===== config.mk =====
export PLATFORM = ihp-sg13g2
export DESIGN_NAME = id_ex_hazard_stage
export DESIGN_NICKNAME = d
export VERILOG_FILES = /design/src/rtl/id_ex_hazard_stage.sv
export SDC_FILE = /design/constraint.sdc
export NUM_CORES = 1
export LEC_CHECK = 0
export ABC_AREA = 0
export BUFFER_PORTS_ARGS = -buffer_cell sg13g2_buf_2
export CORE_ASPECT_RATIO = 0.9
export CORE_MARGIN = 35
export CORE_UTILIZATION = 35
export CTS_CLUSTER_DIAMETER = 80
export CTS_CLUSTER_SIZE = 7
export DETAILED_ROUTE_END_ITERATION = 6
export GPL_TIMING_DRIVEN = 1
export HOLD_SLACK_MARGIN = 0.03
export PLACE_DENSITY = 0.72
export RECOVER_POWER = 25
export SETUP_SLACK_MARGIN = 0.5
export SYNTH_ARGS = -nofsm -noshare
export SYNTH_HDL_FRONTEND = slang
export SYNTH_SLANG_ARGS = --single-unit

===== constraint.sdc =====
create_clock -name clk -period 2.8 [get_ports clk]
set_input_delay 0.56 -clock clk [delete_from_list [all_inputs] [get_ports clk]]
set_output_delay 0.56 -clock clk [all_outputs]
set_load 0.01 [all_outputs]

===== src/rtl/id_ex_hazard_stage.sv =====
// ID/EX pipeline register with load-use and branch-compare hazard detection.
// A detected hazard freezes PC and IF/ID and turns the next EX instruction into a bubble.
module id_ex_hazard_stage #(
    parameter int DATA_W = 32,
    parameter int CTRL_W = 8,
    parameter int CNT_W  = 16
) (
    input  logic              clk,
    input  logic              rst,
    input  logic [4:0]        Rs,
    input  logic [4:0]        Rt,
    input  logic [4:0]        destIn,
    input  logic              usesRt,
    input  logic              isBranch,
    input  logic [DATA_W-1:0] readData1,
    input  logic [DATA_W-1:0] readData2,
    input  logic [DATA_W-1:0] sExtend,
    input  logic [CTRL_W-1:0] ctrlIn,
    input  logic [4:0]        ex_memRdOut,
    input  logic              ex_memMemReadOut,
    output logic [4:0]        id_exRsOut,
    output logic [4:0]        id_exRtOut,
    output logic [4:0]        id_exDestOut,
    output logic [DATA_W-1:0] id_exData1Out,
    output logic [DATA_W-1:0] id_exData2Out,
    output logic [DATA_W-1:0] id_exImmOut,
    output logic [CTRL_W-1:0] id_exCtrlOut,
    output logic              id_exRegWriteOut,
    output logic              pcWrite,
    output logic              if_idWrite,
    output logic              stall,
    output logic [CNT_W-1:0]  stallCount
);

    logic [4:0]        rs_q, rs_d;
    logic [4:0]        rt_q, rt_d;
    logic [4:0]        dest_q, dest_d;
    logic [DATA_W-1:0] data1_q, data1_d;
    logic [DATA_W-1:0] data2_q, data2_d;
    logic [DATA_W-1:0] imm_q, imm_d;
    logic [CTRL_W-1:0] ctrl_q, ctrl_d;
    logic [CNT_W-1:0]  stall_cnt_q, stall_cnt_d;

    logic load_use;
    logic br_ex;
    logic br_mem;
    logic stall_c;

    function automatic logic [CNT_W-1:0] sat_inc(input logic [CNT_W-1:0] v);
        sat_inc = (v == {CNT_W{1'b1}}) ? v : v + 1'b1;
    endfunction

    // Hazard detection against the instruction in EX (ID/EX) and in MEM (EX/MEM)
    always_comb begin
        load_use = ctrl_q[1] && (rt_q != 5'd0) &&
                   ((rt_q == Rs) || (usesRt && (rt_q == Rt)));
        br_ex    = isBranch && ctrl_q[0] && (dest_q != 5'd0) &&
                   ((dest_q == Rs) || (dest_q == Rt));
        br_mem   = isBranch && ex_memMemReadOut && (ex_memRdOut != 5'd0) &&
                   ((ex_memRdOut == Rs) || (ex_memRdOut == Rt));
        stall_c  = !rst && (load_use || br_ex || br_mem);
    end

    // Operand fields are captured even on a stall so bubble contents stay deterministic
    always_comb begin
        rs_d        = Rs;
        rt_d        = Rt;
        dest_d      = destIn;
        data1_d     = readData1;
        data2_d     = readData2;
        imm_d       = sExtend;
        ctrl_d      = stall_c ? '0 : ctrlIn;
        stall_cnt_d = stall_c ? sat_inc(stall_cnt_q) : stall_cnt_q;
    end

    always_ff @(posedge clk) begin
        if (rst) begin
            rs_q        <= '0;
            rt_q        <= '0;
            dest_q      <= '0;
            data1_q     <= '0;
            data2_q     <= '0;
            imm_q       <= '0;
            ctrl_q      <= '0;
            stall_cnt_q <= '0;
        end else begin
            rs_q        <= rs_d;
            rt_q        <= rt_d;
            dest_q      <= dest_d;
            data1_q     <= data1_d;
            data2_q     <= data2_d;
            imm_q       <= imm_d;
            ctrl_q      <= ctrl_d;
            stall_cnt_q <= stall_cnt_d;
        end
    end

    assign id_exRsOut       = rs_q;
    assign id_exRtOut       = rt_q;
    assign id_exDestOut     = dest_q;
    assign id_exData1Out    = data1_q;
    assign id_exData2Out    = data2_q;
    assign id_exImmOut      = imm_q;
    assign id_exCtrlOut     = ctrl_q;
    assign id_exRegWriteOut = ctrl_q[0];
    assign stall            = stall_c;
    assign pcWrite          = !stall_c;
    assign if_idWrite       = !stall_c;
    assign stallCount       = stall_cnt_q;

endmodule


# Word-level counts from Yosys, hierarchy flattened
# Cells that the tools add are included.
# word_totals
wordCells,39
inputBits,129
ff_bits,135
# classes
n_reduce_logical,22
bitwise,1
eq_ne,7
add_sub_neg,1
# ops
op,n
$eq 5x5->1,6
$add 16x1->16 const B,1
$eq 16x16->1 const B,1
$reduce_bool 5->1,3
$logic_and 1x1->1,10
$logic_or 1x1->1,5
$logic_not 1->1,2
$reduce_and 2->1,1
$reduce_or 2->1,1
$not 1->1,1

# Depth between registers and ports, before layout
# logic_depth
ltp_word,8
mapped_depth,9

# Worst setup path before layout
# No wires, ideal clock.
# synth_timing
path_kind,input to output
start,input Rt[0]
end,output pcWrite
arrival_ns,1.429
path_stages,9
path_buffers,3
slack_ns,0.811
cell_sequence,xor2_1 -> nor4_2 -> nand3_1 -> a21oi_1 -> a221oi_1 -> buf_4 -> buf_4 -> or2_1 -> buf_1
# synth_between
elab_chain_cells,8
elab_cells_between_ends,14
# synth_rtl
element,line,source
"start, declared",11,"input logic [4:0] Rt,"
$eq 5x5->1,56,((rt_q == Rs) || (usesRt && (rt_q == Rt)));
$logic_and 1x1->1,56,
$logic_or 1x1->1,56,
$logic_and 1x1->1,55,load_use = ctrl_q[1] && (rt_q != 5'd0) &&
$logic_or 1x1->1,61,stall_c = !rst && (load_use || br_ex || br_mem);
$logic_or 1x1->1 *,61,
$logic_and 1x1->1 *,61,
$logic_not 1->1 *,n/a,
"end, declared",29,"output logic pcWrite,"
# Every way passes the cells marked *; elsewhere a longest branch is shown, timed or not.

# Worst setup path in the final report
# layout_timing
start,input Rt[4]
end,output stall
# layout_between
elab_chain_cells,7
elab_cells_between_ends,13
# layout_rtl
element,line,source
$eq 5x5->1,56,
$logic_and 1x1->1,56,
$logic_or 1x1->1,56,
$logic_and 1x1->1,55,
$logic_or 1x1->1,61,
$logic_or 1x1->1 *,61,
$logic_and 1x1->1 *,61,
"end, declared",31,"output logic stall,"
# Marked as above.

==> flow_metrics.py <==
metrics = {
    "run_status": {
        "status": "complete, but fails checks",
        "violations": "max-fanout violations",
    },
    "floorplanning": {
        "dieArea_mm2": 0.0549,
        "rows": 40,
        "initial_core_util_pct": 36.1,
        "die_y_um": 226,
        "core_mm2": 0.0261,
        "fp.dieW_um": 243,
        "pin_count": 268,
        "tap_cells": 0,
    },
    "setup_path": {
        "crit_path_frequent_cell": "buf_2",
        "critical-path-top-delay-family": "simple AND/OR/NAND/NOR gates",
        "crit_type": "in -> out",
        "required_ns": 2.24,
        "path_buf_inv": 3,
        "crit_path_start": "Rt[4]",
        "cp-end-kind": "output pin",
        "start_kind": "input pin",
        "path_cells": "buf_2, xor2_1, nor4_2, nand3_1, a21oi_1, a221oi_1, or2_1, inv_1, buf_2",
        "cpPeakStageDelay_ns": 0.16,
        "reg2reg_from": "id_exRtOut[4]",
        "path_max_fanout": 4,
        "worstPathArrival_ns": 1.46,
        "cpMaxStageDelayCell": "or2_1",
    },
    "detailed_routing": {
        "routed_wl_um": 27500,
        "routedWlPerCell_um": 31.4,
        "drc_errors": 0,
        "postRouteAntennaNets": 0,
        "via_count": 3942,
        "first_pass_iters": 4,
        "via_per_inst": 4.49,
        "drtIter0Drc": 194,
    },
    "global_route": {
        "grt_max_degree": 17,
        "grt_pass1_vias": 4399,
        "grt_pass1_wl_um": 38000,
        "grt.total_usage_pct": 6.57,
        "antenna_found_initial": 0,
        "grt_remaining_overflow": 0,
    },
    "final_layout": {
        "diodes": 0,
        "stdcell_count": 878,
        "finish.utilization_pct": 54.8,
        "drive_gt1_share_pct": 36.0,
        "fin_nets": 1002,
        "area_growth_syn_to_layout_pct": 51.8,
    },
    "cts": {
        "clk_pin_slew_ns": 0.02,
        "clock_latency_ns": 0.37,
        "numCtsBuffers": 49,
        "cts_resized": 0,
        "clock_path_buffers": 3,
        "ctsHoldBuffers": 0,
        "htree_levels": 5,
        "cts_tree": "built",
        "cts_setup_buffers": 0,
        "clock_sinks": 135,
        "cts_root_buffer": "buf_8",
    },
    "logic_synthesis": {
        "synthCells": 419,
        "ys_seq_area_share_pct": 70.1,
        "syn_area_mm2": 0.00944,
        "synth_cell_types": 29,
        "yosysWarnings": 1,
        "ys_ff_latch": 135,
        "syn_area_per_cell_um2": 22.5,
    },
    "sta": {
        "final-hold-violation-count": 0,
        "relSlewSlack_pct": 92.2,
        "drv_fanout": 1,
        "finalSetupViolCount": 0,
        "fin_ws_ns": 0.782,
        "setup_tns_ns": 0,
        "worst_pin_slew_ns": 0.195,
        "fmax_mhz": 496,
        "finClkSkew_ns": 0.0135,
        "rsz0062_at_grt": "false",
        "period_share_pct": 72.1,
        "slew_violations": 0,
        "fin_crit_ns": 2.02,
    },
    "run": {
        "drv_cap": 0,
    },
    "place": {
        "placed_cells": 822,
        "pre_cts_ws_ns": 0.755,
        "gp_congestion": 0.619,
        "hpwl_um": 23200,
        "io_buffers": 267,
    },
    "power": {
        "power_density_mw_per_mm2": 376,
        "vdd_drop_max_mv": 8.83,
        "leakagePower_nw": 843,
    },
    "min_path": {
        "holdCritStartpoint": "stallCount[11]",
        "hold_path.class": "reg -> reg",
    },
}
[final timing paths]
kind                    endpoint  slack, ns  depth (start not counted)
setup reg to reg   stallCount[3]       1.16                          9
hold reg to reg   stallCount[11]       0.33                          2
hold / removal    stallCount[11]       0.33                          2
setup / recovery           stall       0.78                          9
[sequential cells by signal (all words and copies together) (netlist names)]
register       count
id_exDestOut       5
id_exImmOut       32
id_exRsOut         5
stallCount        16
id_exData1Out     32
id_exRtOut         5
id_exData2Out     32
id_exCtrlOut       8
[routing by layer]
metal	vias to the layer above	wire [um]	GRT usage [%]
Metal1	2224	-	-
Metal2	1692	15100	16.0
Metal3	26	12300	10.8
Metal4	0	184	0
Metal5	-	0	0
[worst register-to-register path: cells and delay by family (launching register included)]
family,cells,stage delay [ns]
muxes,1,0.20
xor gates and xnor gates,1,0.13
and+or+nand+nor,3,0.46
buffers and inverters,2,0.35
DFF,1,0.22
AOI/OAI and AO/OA,2,0.15
[cell families after synthesis]
group                     Yosys count  synth area share, %
DFF                               135                 70.1
and+or+nand+nor                   190                 18.5
xor gates and xnor gates           30                 4.61
other                               1               0.0769
AOI/OAI and AO/OA                  18                 1.79
muxes                              10                 1.92
buffers and inverters              35                 3.02
[placed cells by master, fill, tap and decap left out]
cell type,netlist,final
a21oi_1,9,9
xnor2_1,11,11
buf_8,1,33
inv_2,1,1
nor4_1,4,4
and4_1,1,1
nor2b_2,1,1
or2_1,2,2
and2_1,10,10
buf_2,0,263
tiehi,1,135
xor2_1,19,19
a221oi_1,1,1
nor2b_1,118,118
nand4_1,2,2
nor3_1,11,11
nand3b_1,1,1
inv_1,12,19
mux2_1,10,10
o21ai_1,8,8
buf_1,16,28
buf_16,0,16
nand3_1,10,10
nor4_2,1,1
or3_1,4,4
nor2_1,15,15
or4_1,2,2
nand2_1,7,7
nor2_2,1,1
dfrbpq_1,135,135
[synthesized netlist by cell type]
master	n	area, um^2
dfrbpq_1	135	6610
nor2b_1	118	1070
xor2_1	19	276
buf_1	16	116
nor2_1	15	109
inv_1	12	65.3
nor3_1	11	99.8
xnor2_1	11	160
and2_1	10	90.7
mux2_1	10	181
nand3_1	10	90.7
a21oi_1	9	81.6
o21ai_1	8	72.6
nand2_1	7	50.8
buf_4	5	72.6
nor4_1	4	43.5
or3_1	4	50.8
nand4_1	2	21.8
or2_1	2	18.1
or4_1	2	29.0
a221oi_1	1	14.5
and4_1	1	14.5
buf_8	1	23.6
inv_2	1	7.26
nand3b_1	1	12.7
nor2_2	1	10.9
nor2b_2	1	12.7
nor4_2	1	21.8
tiehi	1	7.26
[layout make-up]
| type | instances | area, um^2 |
|---|---|---|
| fillers | 1430 | 11800 |
| tie cells | 135 | 980 |
| flip-flops and latches | 135 | 6610 |
| clock inverters | 7 | 38.1 |
| inverters | 13 | 72.6 |
| repair buffers | 291 | 2590 |
| clock buffers | 49 | 1500 |
| multi-input cells | 248 | 2530 |
[per-stage QoR]
stage / area [um^2] / total power [mW] / hold WS [ns]
final: 14300 / 5.39 / 0.330
after global routing: 14300 / 5.56 / 0.292
after CTS: 14300 / 5.44 / 0.294
after detailed placement: 12800 / 3.03 / 0.321
after global placement: 12800 / 3.02 / 0.318
after floorplan: 10400 / 2.86 / 0.315
[power by group]
| group | internal [mW] | total (mW) | switching, mW |
|---|---|---|---|
| combinational | 0.147 | 0.291 | 0.143 |
| clock | 1.70 | 2.39 | 0.688 |
| sequential | 2.70 | 2.72 | 0.0193 |
Power figures use the tool's default switching activity.
